<file path="config.mk">
export PLATFORM = asap7
export DESIGN_NAME = qr_input_skew
export DESIGN_NICKNAME = d
export VERILOG_FILES = /design/src/rtl/qr_pkg.sv /design/src/rtl/qr_skew_bank.sv /design/src/rtl/qr_input_skew.sv
export SDC_FILE = /design/constraint.sdc
export NUM_CORES = 1
export LEC_CHECK = 0
export BUFFER_PORTS_ARGS = -buffer_cell BUFx2_ASAP7_75t_R
export CORE_ASPECT_RATIO = 1.4
export CORE_MARGIN = 1
export CORE_UTILIZATION = 60
export CORNER = BC
export CTS_CLUSTER_SIZE = 10
export DETAILED_ROUTE_END_ITERATION = 6
export PLACE_DENSITY = 0.8
export RECOVER_POWER = 50
export SLEW_MARGIN = 5
export SYNTH_ARGS = -nofsm -noshare
export SYNTH_HDL_FRONTEND = slang
export SYNTH_SLANG_ARGS = --single-unit
export TNS_END_PERCENT = 30
</file>
<file path="constraint.sdc">
# times in ps, capacitances in fF
create_clock -name clk -period 1110 [get_ports clk]
set_input_delay 111 -clock clk [delete_from_list [all_inputs] [get_ports clk]]
set_output_delay 111 -clock clk [all_outputs]
set_load 0.5 [all_outputs]
</file>
<file path="src/rtl/qr_pkg.sv">
// Shared constants and types for the Givens QR array input path.
// Elements are (20,10) two's-complement fixed point.
package qr_pkg;

  localparam int QR_DATA_WIDTH = 20;
  localparam int QR_N          = 4;
  localparam int QR_FRAC_BITS  = 10;

  typedef logic [QR_DATA_WIDTH-1:0] qr_data_t;

  typedef enum logic {
    LOAD = 1'b0,
    FEED = 1'b1
  } skew_state_t;

  function automatic int qr_clog2_min1(input int v);
    return (v <= 2) ? 1 : $clog2(v);
  endfunction

endpackage

</file>
<file path="src/rtl/qr_skew_bank.sv">
// N x N element bank: row-major write port, one read port per column.
// A same-cycle write to the addressed cell is forwarded to the reader.
module qr_skew_bank
  import qr_pkg::*;
#(
  parameter int DATA_WIDTH = QR_DATA_WIDTH,
  parameter int N          = QR_N,
  parameter int RW         = qr_clog2_min1(N)
) (
  input  logic                    clk,
  input  logic                    rst,
  input  logic                    i_we,
  input  logic [RW-1:0]           i_wrow,
  input  logic [RW-1:0]           i_wcol,
  input  logic [DATA_WIDTH-1:0]   i_wdata,
  input  logic [N*RW-1:0]         i_rd_row,
  output logic [N*DATA_WIDTH-1:0] o_rd_data
);

  logic [DATA_WIDTH-1:0] r_mem [N][N];

  always_ff @(posedge clk or posedge rst) begin
    if (rst) begin
      for (int r = 0; r < N; r++) begin
        for (int c = 0; c < N; c++) begin
          r_mem[r][c] <= '0;
        end
      end
    end else if (i_we) begin
      r_mem[i_wrow][i_wcol] <= i_wdata;
    end
  end

  always_comb begin
    o_rd_data = '0;
    for (int j = 0; j < N; j++) begin
      if (i_we &&
          i_wrow == i_rd_row[j*RW +: RW] &&
          i_wcol == RW'(j)) begin
        o_rd_data[j*DATA_WIDTH +: DATA_WIDTH] = i_wdata;
      end else begin
        o_rd_data[j*DATA_WIDTH +: DATA_WIDTH] =
          r_mem[i_rd_row[j*RW +: RW]][j];
      end
    end
  end

endmodule

</file>
<file path="src/rtl/qr_input_skew.sv">
// Skewed-wavefront feeder for the systolic Givens QR array.
// Define QR_SKEW_DBLBUF_EN for ping-pong banks (load next matrix during feed).
module qr_input_skew
  import qr_pkg::*;
#(
  parameter int DATA_WIDTH  = QR_DATA_WIDTH,
  parameter int N           = QR_N,
  parameter int HOLD_CYCLES = 4
) (
  input  logic                    clk,
  input  logic                    rst,
  input  logic                    in_valid,
  output logic                    in_ready,
  input  logic [DATA_WIDTH-1:0]   in_data,
  output logic [N*DATA_WIDTH-1:0] col_data,
  output logic [N-1:0]            col_valid,
  output logic                    feed_done
);

  localparam int EW = qr_clog2_min1(N*N);
  localparam int TW = qr_clog2_min1(2*N-1);
  localparam int HW = qr_clog2_min1(HOLD_CYCLES);
  localparam int RW = qr_clog2_min1(N);

  localparam logic [EW-1:0] EC_LAST = EW'(N*N-1);
  localparam logic [TW-1:0] T_LAST  = TW'(2*N-2);
  localparam logic [HW-1:0] H_LAST  = HW'(HOLD_CYCLES-1);

  skew_state_t r_state, w_state_n;
  logic [EW-1:0] r_ec, w_ec_n;
  logic [TW-1:0] r_t, w_t_n;
  logic [HW-1:0] r_h, w_h_n;
  logic [1:0]    r_full, w_full_n;
  logic          r_wsel, w_wsel_n;
  logic          r_rsel, w_rsel_n;
  logic          r_in_ready, w_in_ready_n;

  logic [N-1:0]            r_col_valid, w_col_valid_n;
  logic [N*DATA_WIDTH-1:0] r_col_data, w_col_data_n;

  logic                    w_acc;
  logic [RW-1:0]           w_wrow, w_wcol;
  logic [N*RW-1:0]         w_rd_row;
  logic [N*DATA_WIDTH-1:0] w_rd0, w_rd1;

  assign w_acc  = in_valid && r_in_ready;
  assign w_wrow = RW'(int'(r_ec) / N);
  assign w_wcol = RW'(int'(r_ec) % N);

  assign in_ready  = r_in_ready;
  assign col_valid = r_col_valid;
  assign col_data  = r_col_data;
  assign feed_done = (r_state == FEED) &&
                     (r_t == T_LAST) &&
                     (r_h == H_LAST);

  qr_skew_bank #(
    .DATA_WIDTH(DATA_WIDTH),
    .N(N),
    .RW(RW)
  ) u_bank0 (
    .clk(clk),
    .rst(rst),
    .i_we(w_acc && !r_wsel),
    .i_wrow(w_wrow),
    .i_wcol(w_wcol),
    .i_wdata(in_data),
    .i_rd_row(w_rd_row),
    .o_rd_data(w_rd0)
  );

`ifdef QR_SKEW_DBLBUF_EN
  qr_skew_bank #(
    .DATA_WIDTH(DATA_WIDTH),
    .N(N),
    .RW(RW)
  ) u_bank1 (
    .clk(clk),
    .rst(rst),
    .i_we(w_acc && r_wsel),
    .i_wrow(w_wrow),
    .i_wcol(w_wcol),
    .i_wdata(in_data),
    .i_rd_row(w_rd_row),
    .o_rd_data(w_rd1)
  );
`else
  assign w_rd1 = '0;
`endif

  // Load side fills the write bank; feed side walks t/h over the read bank.
  always_comb begin
    w_state_n = r_state;
    w_ec_n    = r_ec;
    w_t_n     = r_t;
    w_h_n     = r_h;
    w_full_n  = r_full;
    w_wsel_n  = r_wsel;
    w_rsel_n  = r_rsel;
    if (w_acc) begin
      if (r_ec == EC_LAST) begin
        w_ec_n           = '0;
        w_full_n[r_wsel] = 1'b1;
`ifdef QR_SKEW_DBLBUF_EN
        w_wsel_n         = ~r_wsel;
`endif
      end else begin
        w_ec_n = r_ec + 1'b1;
      end
    end
    unique case (r_state)
      LOAD: begin
        if (w_acc && r_ec == EC_LAST) begin
          w_state_n = FEED;
          w_t_n     = '0;
          w_h_n     = '0;
          w_rsel_n  = r_wsel;
        end
      end
      FEED: begin
        if (r_h == H_LAST) begin
          w_h_n = '0;
          if (r_t == T_LAST) begin
            w_full_n[r_rsel] = 1'b0;
            w_t_n            = '0;
            if (w_full_n[!r_rsel]) begin
              w_rsel_n = !r_rsel;
            end else begin
              w_state_n = LOAD;
            end
          end else begin
            w_t_n = r_t + 1'b1;
          end
        end else begin
          w_h_n = r_h + 1'b1;
        end
      end
      default: w_state_n = LOAD;
    endcase
    w_in_ready_n = !w_full_n[w_wsel_n];
  end

  always_comb begin
    w_col_valid_n = '0;
    w_rd_row      = '0;
    for (int j = 0; j < N; j++) begin
      if (w_state_n == FEED &&
          int'(w_t_n) >= j &&
          int'(w_t_n) - j < N) begin
        w_col_valid_n[j]     = 1'b1;
        w_rd_row[j*RW +: RW] = RW'(int'(w_t_n) - j);
      end
    end
  end

  always_comb begin
    w_col_data_n = '0;
    for (int j = 0; j < N; j++) begin
      if (w_col_valid_n[j]) begin
        w_col_data_n[j*DATA_WIDTH +: DATA_WIDTH] = w_rsel_n ?
          w_rd1[j*DATA_WIDTH +: DATA_WIDTH] :
          w_rd0[j*DATA_WIDTH +: DATA_WIDTH];
      end
    end
  end

  always_ff @(posedge clk or posedge rst) begin
    if (rst) begin
      r_state     <= LOAD;
      r_ec        <= '0;
      r_t         <= '0;
      r_h         <= '0;
      r_full      <= '0;
      r_wsel      <= 1'b0;
      r_rsel      <= 1'b0;
      r_in_ready  <= 1'b0;
      r_col_valid <= '0;
      r_col_data  <= '0;
    end else begin
      r_state     <= w_state_n;
      r_ec        <= w_ec_n;
      r_t         <= w_t_n;
      r_h         <= w_h_n;
      r_full      <= w_full_n;
      r_wsel      <= w_wsel_n;
      r_rsel      <= w_rsel_n;
      r_in_ready  <= w_in_ready_n;
      r_col_valid <= w_col_valid_n;
      r_col_data  <= w_col_data_n;
    end
  end

endmodule
</file>
Yosys cells after proc, flatten, opt, wreduce, memory -nomap -nowiden. Index checks and enable logic that the tools add are counted.

Flip-flop bits (word level): 418. Bits of input ports: 23. Output and inout bits: 86. Logic and storage cells: 158.

Add/subtract/negate cells: 6. $lt $le $gt $ge: 18. Equality and inequality tests: 11. Mux-type cells: 64. Bitwise logic cells: 9. Reductions and logical operators: 25.

Operator list (count): $bmux W80 S2 (4); $bwmux W320 (1); $mux W20 (15); $mux W80 (3); $demux W80 S2 (1); $mux W60 (2); $lt A32 B4 Y1 const B (3); $mux W40 (2); $demux W20 S2 (1); $logic_and A1 B1 Y1 (22); $ge A3 B3 Y1 const B (6); $mux W2 (9); $not A2 Y3 (6); $mux W1 (17); $mux W3 (3); $eq A2 B2 Y1 (4); $sub A3 B2 Y4 const B (2); $eq A2 B2 Y1 const B (3); $ge A3 B2 Y1 const B (2); $lt A3 B1 Y1 const B (2); $pmux W3 S2 (1); $add A4 B1 Y4 const B (1); $eq A4 B4 Y1 const B (1); $lt A1 B2 Y1 const B (2); other kinds (18) (20).

Depth between registers and ports, before layout. Gate-level depths: netlist of the first run.

Depth after elaboration: 22. Mapped depth: 12. Depth with buffers taken out: 9.

Modules after synthesis. A second synthesis of the first run with hierarchy kept.

Cell total of the unflattened synthesis: 2212. Area total of the unflattened synthesis: 316.386 µm².

Modules (own cells, without submodules): qr_skew_bank (times used 1, cells an instance 1827, area each 256.535 µm², sequential area each 121.306 µm²); qr_input_skew (times used 1, cells an instance 385, area each 59.851 µm², sequential area each 37.150 µm²).

Least setup slack after synthesis of the first run. OpenSTA, ideal clock, no wires.

Kind: in2reg. Start: in in_valid. End: reg r_col_data[61], in the netlist col_data[61]. Library setup time: 14.8 ps. Arrival: 329.9 ps. Data required time: 1095.2 ps. Slack: 765.3 ps. Stages on the path: 10. Buffers on the path: 3. Path through: INVx1 -> OR3x2 -> AOI221x1 -> BUFx2 -> AND4x1 -> XNOR2x2 -> AOI211x1 -> BUFx2 -> BUFx2 -> OA211x2.

Cells in the longest elaborated chain, start to end: 19. Elaborated cells between the ends (all ways): 35. Those cells by class: add/sub (1); order compare (2); eq/ne (1); mux (23); bitwise (2); reduce/logical (6).

RTL lines: start, declared (line qr_input_skew.sv:12) `input logic in_valid,`; $logic_and A1 B1 Y1 (*) (line qr_input_skew.sv:46) `assign w_acc = in_valid && r_in_ready;`; branches (longest 17 deep; another with $lt A32 B4 Y1); $mux W20 (*) (line qr_input_skew.sv:159) `if (w_col_valid_n[j]) begin`; net w_col_data_n[61] (line qr_input_skew.sv:39) `logic [N*DATA_WIDTH-1:0] r_col_data, w_col_data_n;`; end signal, assigned (line qr_input_skew.sv:189) `r_col_data <= w_col_data_n;`; end, declared (line qr_input_skew.sv:39).

Mark *: on every way through the listed nets, which the timed path passes. The select of a mux whose other input is x is not followed. A chain may end at the register's enable or synchronous reset.

Final worst setup path of the first run.
Start: reg r_ec[3]. End: reg r_col_data[20], in the netlist col_data[20].

Cells in the longest elaborated chain, start to end: 20. Elaborated cells between the ends (all ways): 36. Those cells by class: add/sub (1); order compare (2); eq/ne (2); mux (24); bitwise (2); reduce/logical (5).

RTL lines: start, declared (line qr_input_skew.sv:30) `logic [EW-1:0] r_ec, w_ec_n;`; start signal, assigned (line qr_input_skew.sv:181) `r_ec <= w_ec_n;`; branches (longest 19 deep; another with $lt A32 B4 Y1); $mux W20 (*) (line qr_input_skew.sv:159); net w_col_data_n[20] (line qr_input_skew.sv:39).

Marked as above.

==> results_dict.tcl, run 1 <==
set metrics [dict create \
    ant_nets 0 \
    yosys-top-cells-count "DFFASRHQNx1 (418), OA21x2 (323), NAND2x1 (314)" \
    dieArea_um2 606.0 \
    wl_m2_um 2062 \
    synthArstFlopShare_pct 100.0 \
    p_per_area_mw_per_mm2 3181 \
    htree_num_levels 2 \
    ys.flop_type "DFFASRHQNx1" \
    final-max-slew-violation-count 346 \
    clock_path_buffers 3 \
    grt_pass1_wl_um 10260 \
    gp_congestion 0.5751 \
    cts_tree "built" \
    drtPass1Iterations 4 \
    drive_above_1_share_pct 27.88 \
    avgViaCountPerCell 7.987 \
    pwr-share-seq_pct 39.6 \
    fin_crit_sh_pct 58.33 \
    grt_pass1_vias 18670 \
    grt-ovfl-total 0 \
    power.switching_mw 0.2653 \
    die_x_um 21.09 \
    drt-initial-drc-count 459 \
    crit_arrival_ps 701 \
    swShare_pct 24.53 \
    syn_inst 2009 \
    grt_usage_pct 13.06 \
    max_freq_ghz 1.544 \
    post-cts-setup-buffer-count 0 \
    initial_utilization_pct 60.71 \
    dpl.hpwl_um 4015 \
    wl_m3_um 3512 \
    nets 2425 \
    synth-seq-cells 418 \
    setup_viol 0 \
    grt_max_degree 125 \
    area_growth_syn_to_layout_pct 11.03 \
    status "finished, violations left" \
    ys_types 36 \
    cts_made_buffers 47 \
    holdCritPathClass "reg2reg" \
    finClkSkew_ps 8.302 \
    yosys-top-cells-area "DFFASRHQNx1 (52%), OA21x2 (11%), NAND2x1 (9.0%), OA211x2 (4.7%), BUFx2 (4.6%)" \
    vias 20760 \
    wl_m4_um 900 \
    io_buffers 108 \
    netlist_area_um2 306.2 \
    slew_headroom_pct -50.23 \
    tns_ps 0 \
    period_needed_ps 647.5 \
    cp_max_fo 49 \
    wl_per_cell_um 2.568 \
    worstMarginPinSlew_ps 480.7 \
    cts_resized 0 \
    drv_cap 4 \
    ir_drop_mv 1.553 \
    rsz0062_at_grt "false" \
    worstPathRequired_ps 1164 \
    pre_cts_slack_ps 526.6 \
    yosysMostFrequentCell "DFFASRHQNx1" \
    cts.clk_slew.worst_paths_ps 10 \
    p_int_mw 0.8160 \
    worst-setup-path-type "reg2reg" \
    failed_checks "max-capacitance violations, max-slew violations" \
    syn_area_per_cell_um2 0.1524 \
    clkPwrFrac_pct 56.4 \
    hold_violations 0 \
    clock_latency_ps 74 \
    rows 98 \
    pwr-share-comb_pct 4.1 \
    drt-total-wl_um 6674 \
    cts-root-buf "BUFx8" \
    insertedDiodeCount 0 \
    hold_buffers 0 \
    synth-seq-area-share_pct 51.74 \
    fp.dieH_um 28.73 \
    pin_count 109 \
    p_leak_nw 194.0 \
    layout_setup_ws_ps 462.5 \
    yosys.area.top_type_share_pct 51.74 \
    yosys.area.top_type "DFFASRHQNx1" \
    critPathLaunchType "register" \
    critPathCaptureType "register" \
    yosysWarnings 1 \
    core_um2 504.4 \
    drc 0 \
    clock-sinks 418 \
]
## flip-flops by register name, summed over array words and instances, names as in the netlist
name / cells
in_ready: 1
u_bank0.r_mem: 320
r_rsel: 1
col_data: 80
r_ec: 4
r_full: 2
col_valid: 4
r_state: 1
r_t: 3
r_h: 2
## through the flow
| step | cells | utilization [%] | total power [mW] | hold WS [ps] | cell area (um^2) |
|---|---|---|---|---|---|
| floorplan | 2426 | - | 0.4894 | 38.24 | 324.5 |
| global placement | 2549 | 64.45 | 0.4761 | 39.85 | 325.1 |
| detailed placement | 2549 | 64.45 | 0.4763 | 42.24 | 325.1 |
| CTS | 2599 | 67.45 | 1.079 | 42.65 | 340.2 |
| global route | 2599 | 67.41 | 1.104 | 44.16 | 340.0 |
| finish | 2599 | 67.41 | 1.081 | 42.95 | 340.0 |
## per-layer routing
layer  track usage (%)  part of all wire (%)  vias up
M1                   -                     -     7147
M2               29.77                    31    11700
M5               2.796                   3.0        0
M6                   0                     0        0
M3               28.43                    53     1725
M4               2.928                    13      191
M7                   0                     0        -
## layout by cell type (no fill, tap or decap), types with 30 or more instances in the layout
master       count
INVx1          205
AO21x1          93
AO221x1         30
AOI221x1        40
OA211x2        124
NAND2x1        314
DFFASRHQNx1    418
BUFx16f         44
BUFx2          112
TIEHIx1        418
OR3x1           63
OA21x2         323
## cells by family (layout without fill, tap and decap cells)
kind of cell	after synthesis	count (layout)	share of synthesized area [%]
AOI/OAI and AO/OA	676	676	25.33
and+or+nand+nor	496	496	14.46
DFF	418	418	51.74
buffers and inverters	405	382	7.766
xor gates and xnor gates	13	13	0.6856
other	1	418	0.01428
## power by group through the flow
stage	Combinational (mW)	Sequential (mW)	Clock [mW]
CTS	0.0435	0.426	0.610
global route	0.0468	0.427	0.630
finish	0.0440	0.428	0.610
global placement	0.0432	0.433	0
floorplan	0.0376	0.452	0
detailed placement	0.0434	0.433	0
## worst paths after layout
check / from / to / slack (ps) / depth (start not counted)
max: r_ec[3] / col_data[20] / 463 / 9
min: r_full[1] / r_full[1] / 43 / 1
max reg2reg: r_ec[3] / col_data[20] / 463 / 9
min reg2reg: r_full[1] / r_full[1] / 43 / 1
max in group asynchronous: rst / u_bank0.r_mem[260] / 605 / 4
min in group asynchronous: rst / col_data[54] / 140 / 2
## worst max-delay path, cell delays in order, from the launching register on
cell         delay [ps]
DFFASRHQNx1          77
OR4x1                22
OR3x1               129
OAI21x1              59
NAND2x1              33
INVx1                69
OA211x2              62
XNOR2x2              40
NAND2x1              66
OA211x2              34
## area by class of cell
class	instances	area [um^2]
fill	2472	164.4
sequential	418	158.5
multi-input combinational	1185	123.9
tie	418	18.28
clock buffer	50	15.16
timing repair buffer	126	9.390
inverter	206	9.054
tap	196	5.715
(Power assumes the default switching activity.)
==> run 2, diff against run 1 <==
--- a/config.mk
+++ b/config.mk
@@ -8,11 +8,11 @@
 export BUFFER_PORTS_ARGS = -buffer_cell BUFx2_ASAP7_75t_R
 export CORE_ASPECT_RATIO = 1.4
 export CORE_MARGIN = 1
-export CORE_UTILIZATION = 60
+export CORE_UTILIZATION = 56
 export CORNER = BC
 export CTS_CLUSTER_SIZE = 10
 export DETAILED_ROUTE_END_ITERATION = 6
-export PLACE_DENSITY = 0.8
+export PLACE_DENSITY = 0.79
 export RECOVER_POWER = 50
 export SLEW_MARGIN = 5
 export SYNTH_ARGS = -nofsm -noshare
==> constraint.sdc (replaced) <==
# times in ps, capacitances in fF
create_clock -name clk -period 537 [get_ports clk]
set_input_delay 53.7 -clock clk [delete_from_list [all_inputs] [get_ports clk]]
set_output_delay 53.7 -clock clk [all_outputs]
set_load 0.5 [all_outputs]
==> run 2 against run 1 <==
  * The flow still finishes with violations (max-capacitance violations, max-slew violations)
  * Count of clock-buffer cells in the layout is 1 lower
  * Total power is 110% higher
  * Clock power is 110% higher
  * Via count is 0.34% higher
  * Critical path type unchanged
  * Largest power group unchanged
==> results_dict.tcl, run 2 (synthesized netlist as in run 1, its figures left out) <==
set metrics [dict create \
    drt-total-wl_um 6766 \
    placed_cells 2568 \
    cts_resized 0 \
    drt-initial-drc-count 614 \
    p_per_area_mw_per_mm2 6550 \
    ir_drop_mv 4.155 \
    cts.clk_slew.worst_paths_ps 9 \
    worstReg2RegEnd "col_data[3]" \
    r2r_cells 10 \
    nets 2438 \
    holdPathStages 2 \
    core_um2 542.8 \
    dpl.hpwl_um 4154 \
    htree_num_levels 2 \
    cp_max_fo 60 \
    initial_utilization_pct 56.41 \
    final-max-slew-violation-count 321 \
    drtPass1Iterations 5 \
    drive_above_1_share_pct 28.30 \
    pre_cts_slack_ps 77.58 \
    max_freq_ghz 2.081 \
    fin_cells 2621 \
    grt_pass1_wl_um 10430 \
    cp_cell_sequence "OR4x1 -> OR3x1 -> AOI221x1 -> INVx1 -> BUFx3 -> AND4x2 -> BUFx6f -> OA211x2 -> OR3x1 -> OA211x2" \
    status "finished, violations left" \
    tns_ps 0 \
    r2r-start "r_ec[2]" \
    slowest_delay_ps 69 \
    gp_congestion 0.5755 \
    fp.dieH_um 29.67 \
    period_needed_ps 480.6 \
    p_leak_nw 195.7 \
    r2r_slack_ps 56 \
    grt-ovfl-total 0 \
    worst-setup-path-type "reg2reg" \
    dieArea_um2 645.7 \
    worstMarginPinSlew_ps 588.1 \
    worstPathRequired_ps 600 \
    drc 0 \
    cp_slowest_cell "DFFASRHQNx1" \
    fin_crit_sh_pct 89.50 \
    setup_viol 0 \
    crit_start "r_ec[2]" \
    area_growth_syn_to_layout_pct 11.57 \
    clock_latency_ps 74 \
    min_from "in_data[7]" \
    holdPathEnd "u_bank0.r_mem[247]" \
    finClkSkew_ps 7.093 \
    drv_cap 2 \
    post-cts-setup-buffer-count 0 \
    io_buffers 108 \
    hold_buffers 2 \
    hold_violations 0 \
    die_x_um 21.76 \
    pin_count 109 \
    regMostFlops "u_bank0.r_mem" \
    failed_checks "max-capacitance violations, max-slew violations" \
    clock_path_buffers 3 \
    rows 102 \
    grt_max_degree 108 \
    crit_arrival_ps 544 \
    cts_tree "built" \
    critPathCaptureType "register" \
    cts-root-buf "BUFx8" \
    layout_setup_ws_ps 56.41 \
    avgViaCountPerCell 7.947 \
    slew_headroom_pct -83.78 \
    vias 20830 \
    wl_per_cell_um 2.581 \
    grt_pass1_vias 18980 \
    critPathLaunchType "register" \
    holdCritPathClass "in2reg" \
    ant_nets 0 \
    most-common-layout-cells "DFFASRHQNx1 (418), TIEHIx1 (418), OA21x2 (323)" \
    rsz0062_at_grt "false" \
    largest_reg_flops 320 \
    cts_made_buffers 47 \
    insertedDiodeCount 0 \
    grt_usage_pct 12.39 \
    clock-sinks 418 \
]
[run 2: critical path: cells and delay by family, from the launching register on]
| family | cells | cell delay (ps) |
|---|---|---|
| and+or+nand+nor | 4 | 127 |
| DFF | 1 | 69 |
| AOI/OAI and AO/OA | 3 | 130 |
| buffers and inverters | 3 | 83 |
[run 2: area by class of cell]
class,count,area [um^2]
Timing Repair Buffer,139,10.61
Tie cell,418,18.28
Clock inverter,2,0.5249
Sequential cell,418,158.5
Inverter,206,9.054
Fill cell,2701,201.1
Tap cell,204,5.949
Multi-Input combinational cell,1185,123.9
Clock buffer,49,14.84
[run 2: report_power, final]
group          total [mW]  switching [mW]  internal (mW)
Clock                1.26           0.474          0.788
Sequential          0.884         0.00223          0.882
Combinational      0.0925          0.0822         0.0102
[run 2: how the worst max path moves through the flow]
stage	endpoint	slack (ps)	depth (start not counted)
5_1_grt	col_data[23]	45	10
3_3_place_gp	col_data[23]	84	10
4_1_cts	col_data[35]	74	10
3_5_place_dp	col_data[23]	78	10
6_report	col_data[3]	56	10
2_1_floorplan	col_data[0]	85	1
[run 2: metrics by stage]
stage          util, %  power, mW  hold slack, ps  area (um^2)
6_report         62.94      2.238           17.17        341.7
5_1_grt          62.94      2.285           13.59        341.7
4_1_cts          63.00      2.235           7.066        342.0
3_5_place_dp     60.15     0.9846           40.18        326.5
3_3_place_gp     60.15     0.9843           40.05        326.5
2_1_floorplan        -     0.9900           38.24        324.5
[run 2: routing by layer]
layer	routed length (um)	global-route usage, %
M5	142	2.172
M2	2171	28.81
M6	0	0
M4	822	2.236
M7	5	0.08562
M3	3624	27.15
==> run 3, diff against run 2 <==
--- a/config.mk
+++ b/config.mk
@@ -6,13 +6,13 @@
 export NUM_CORES = 1
 export LEC_CHECK = 0
 export BUFFER_PORTS_ARGS = -buffer_cell BUFx2_ASAP7_75t_R
-export CORE_ASPECT_RATIO = 1.4
+export CORE_ASPECT_RATIO = 1.25
 export CORE_MARGIN = 1
 export CORE_UTILIZATION = 56
 export CORNER = BC
 export CTS_CLUSTER_SIZE = 10
 export DETAILED_ROUTE_END_ITERATION = 6
-export PLACE_DENSITY = 0.79
+export PLACE_DENSITY = 0.77
 export RECOVER_POWER = 50
 export SLEW_MARGIN = 5
 export SYNTH_ARGS = -nofsm -noshare
==> constraint.sdc (replaced) <==
# times in ps, capacitances in fF
create_clock -name clk -period 537 [get_ports clk]
set_input_delay 53.7 -clock clk [delete_from_list [all_inputs] [get_ports clk]]
set_output_delay 53.7 -clock clk [all_outputs]
set_load 5 [all_outputs]
==> run 3 against run 2 <==
  * The run ends with max-slew violations unresolved
  * Largest power group unchanged
  * Final cell count shrank 0.53%
  * Worst setup slack got worse by 1.0 ps
  * First-iteration DRC count is 6.7% lower
  * Routed wire length decreased by 0.78%
  * Non-clock buffer count fell by 1
  * Register-to-register slack about the same
  * Global-route usage about the same
  * Combinational power is 1% lower
  * Clock skew rose by 1.7 ps
  * Clock power barely moved
  * Critical path type unchanged
==> results_dict.tcl, run 3 (synthesized netlist as in run 1, its figures left out) <==
set metrics [dict create \
    wl_m3_um 3478 \
    largest_reg_flops 320 \
    cts_tree "built" \
    io_buffers 108 \
    utilization_pct 63.14 \
    final-max-slew-violation-count 42 \
    cts-root-buf "BUFx8" \
    failed_checks "max-slew violations" \
    critPathCaptureType "register" \
    drive_above_1_share_pct 28.24 \
    drv_cap 0 \
    highest_layer "M5" \
    grt_usage_pct 12.43 \
    pin_count 109 \
    drtPass1Iterations 4 \
    clock-sinks 418 \
    cp_slowest_cell "DFFASRHQNx1" \
    cts_made_buffers 47 \
    p_leak_nw 196.0 \
    worstMarginPinSlew_ps 348.0 \
    slowest_delay_ps 69 \
    vias 20720 \
    clock_latency_ps 75 \
    crit_arrival_ps 545 \
    htree_num_levels 2 \
    rsz0062_at_grt "false" \
    cp_max_fo 60 \
    dpl.hpwl_um 4212 \
    worst-setup-path-type "reg2reg" \
    drc 0 \
    die_x_um 22.92 \
    critPathLaunchType "register" \
    dieArea_um2 644.9 \
    insertedDiodeCount 0 \
    most-common-layout-cells "DFFASRHQNx1 (418), TIEHIx1 (418), OA21x2 (323)" \
    period_needed_ps 481.6 \
    finClkSkew_ps 8.775 \
    ir_drop_mv 3.811 \
    nets 2437 \
    regMostFlops "u_bank0.r_mem" \
    grt_pass1_vias 18840 \
    tns_ps 0 \
    ant_nets 0 \
    fp.dieH_um 28.14 \
    drt-total-wl_um 6713 \
    fin_crit_sh_pct 89.69 \
    whs_ps 17.17 \
    initial_utilization_pct 56.68 \
    status "finished, violations left" \
    design_area_um2 341.1 \
    setup_viol 0 \
    wl_m4_um 846 \
    holdCritPathClass "in2reg" \
    cts.clk_slew.worst_paths_ps 9 \
    area_growth_syn_to_layout_pct 11.40 \
    clock_path_buffers 3 \
    dpl_cell_area_um2 326.2 \
    avgViaCountPerCell 7.946 \
    post-cts-setup-buffer-count 0 \
    wl_per_cell_um 2.575 \
    drt-initial-drc-count 573 \
    hold_violations 0 \
    core_um2 540.3 \
    cts_resized 0 \
    max_freq_ghz 2.076 \
    grt-ovfl-total 0 \
    cp_cell_sequence "OR4x1 -> OR3x1 -> AOI221x1 -> INVx1 -> BUFx3 -> AND4x2 -> BUFx3 -> OA211x2 -> OR3x1 -> OA211x2" \
    slew_headroom_pct -8.739 \
    rows 96 \
    gp_congestion 0.5901 \
    worstPathRequired_ps 600 \
    grt_pass1_wl_um 10450 \
    grt_max_degree 110 \
    layout_setup_ws_ps 55.36 \
    pre_cts_slack_ps 94.99 \
    wl_m2_um 2209 \
    p_per_area_mw_per_mm2 6538 \
]
run 3: cell types whose count changed in the layout (fill, tap and decap cells not counted):
cell / delta
INVx8: -1
BUFx6f: +2
CKINVDCx12: -1
BUFx16f: +1
BUFx3: -3
run 3: critical path, delay by kind of cell (launching register included):
kind / cells / cell delay, ps
DFF: 1 / 69
buffers and inverters: 3 / 80
AOI/OAI and AO/OA: 3 / 135
and+or+nand+nor: 4 / 122
run 3: metrics by stage:
step | total power, mW | std cells
2_1_floorplan | 0.9900 | 2426
3_3_place_gp | 0.9836 | 2555
3_5_place_dp | 0.9840 | 2555
4_1_cts | 2.232 | 2605
5_1_grt | 2.281 | 2607
6_report | 2.230 | 2607
run 3: path summary, 6_finish.rpt:
path | endpoint | depth (start not counted) | start | slack [ps]
worst max-delay path | col_data[3] | 10 | r_ec[2] | 55
worst min-delay path | u_bank0.r_mem[170] | 2 | in_data[10] | 17
worst max register to register | col_data[3] | 10 | r_ec[2] | 55
worst min register to register | r_full[1] | 1 | r_full[1] | 41
max in group asynchronous | u_bank0.r_mem[112] | 5 | rst | 134
min in group asynchronous | col_data[66] | 3 | rst | 43
run 3: power breakdown:
group / leakage [nW] / switching [mW] / internal (mW)
Sequential: 49.6 / 0.00224 / 0.879
Combinational: 131 / 0.0816 / 0.00968
Clock: 15.3 / 0.462 / 0.796
Total: 196 / 0.546 / 1.68
run 3: cell type report:
cell class	count	area [um^2]
fillers	2634	199.1
flip-flops and latches	418	158.5
multi-input cells	1185	123.9
tie cells	418	18.28
clock buffers	50	15.16
repair buffers	138	10.64
inverters	206	9.054
well taps	192	5.599
run 3: repair_timing:
item / CTS / global route
hold buffers: 0 / 1
setup endpoints to repair: 0 / 0
endpoints found under the hold margin: 0 / 29
run 3: layer usage:
| metal | track usage [%] | vias to the layer above |
|---|---|---|
| M1 | - | 7170 |
| M2 | 29.03 | 11760 |
| M3 | 26.43 | 1638 |
| M4 | 2.885 | 144 |
| M5 | 2.530 | 0 |
| M6 | 0 | 0 |
| M7 | 0 | - |
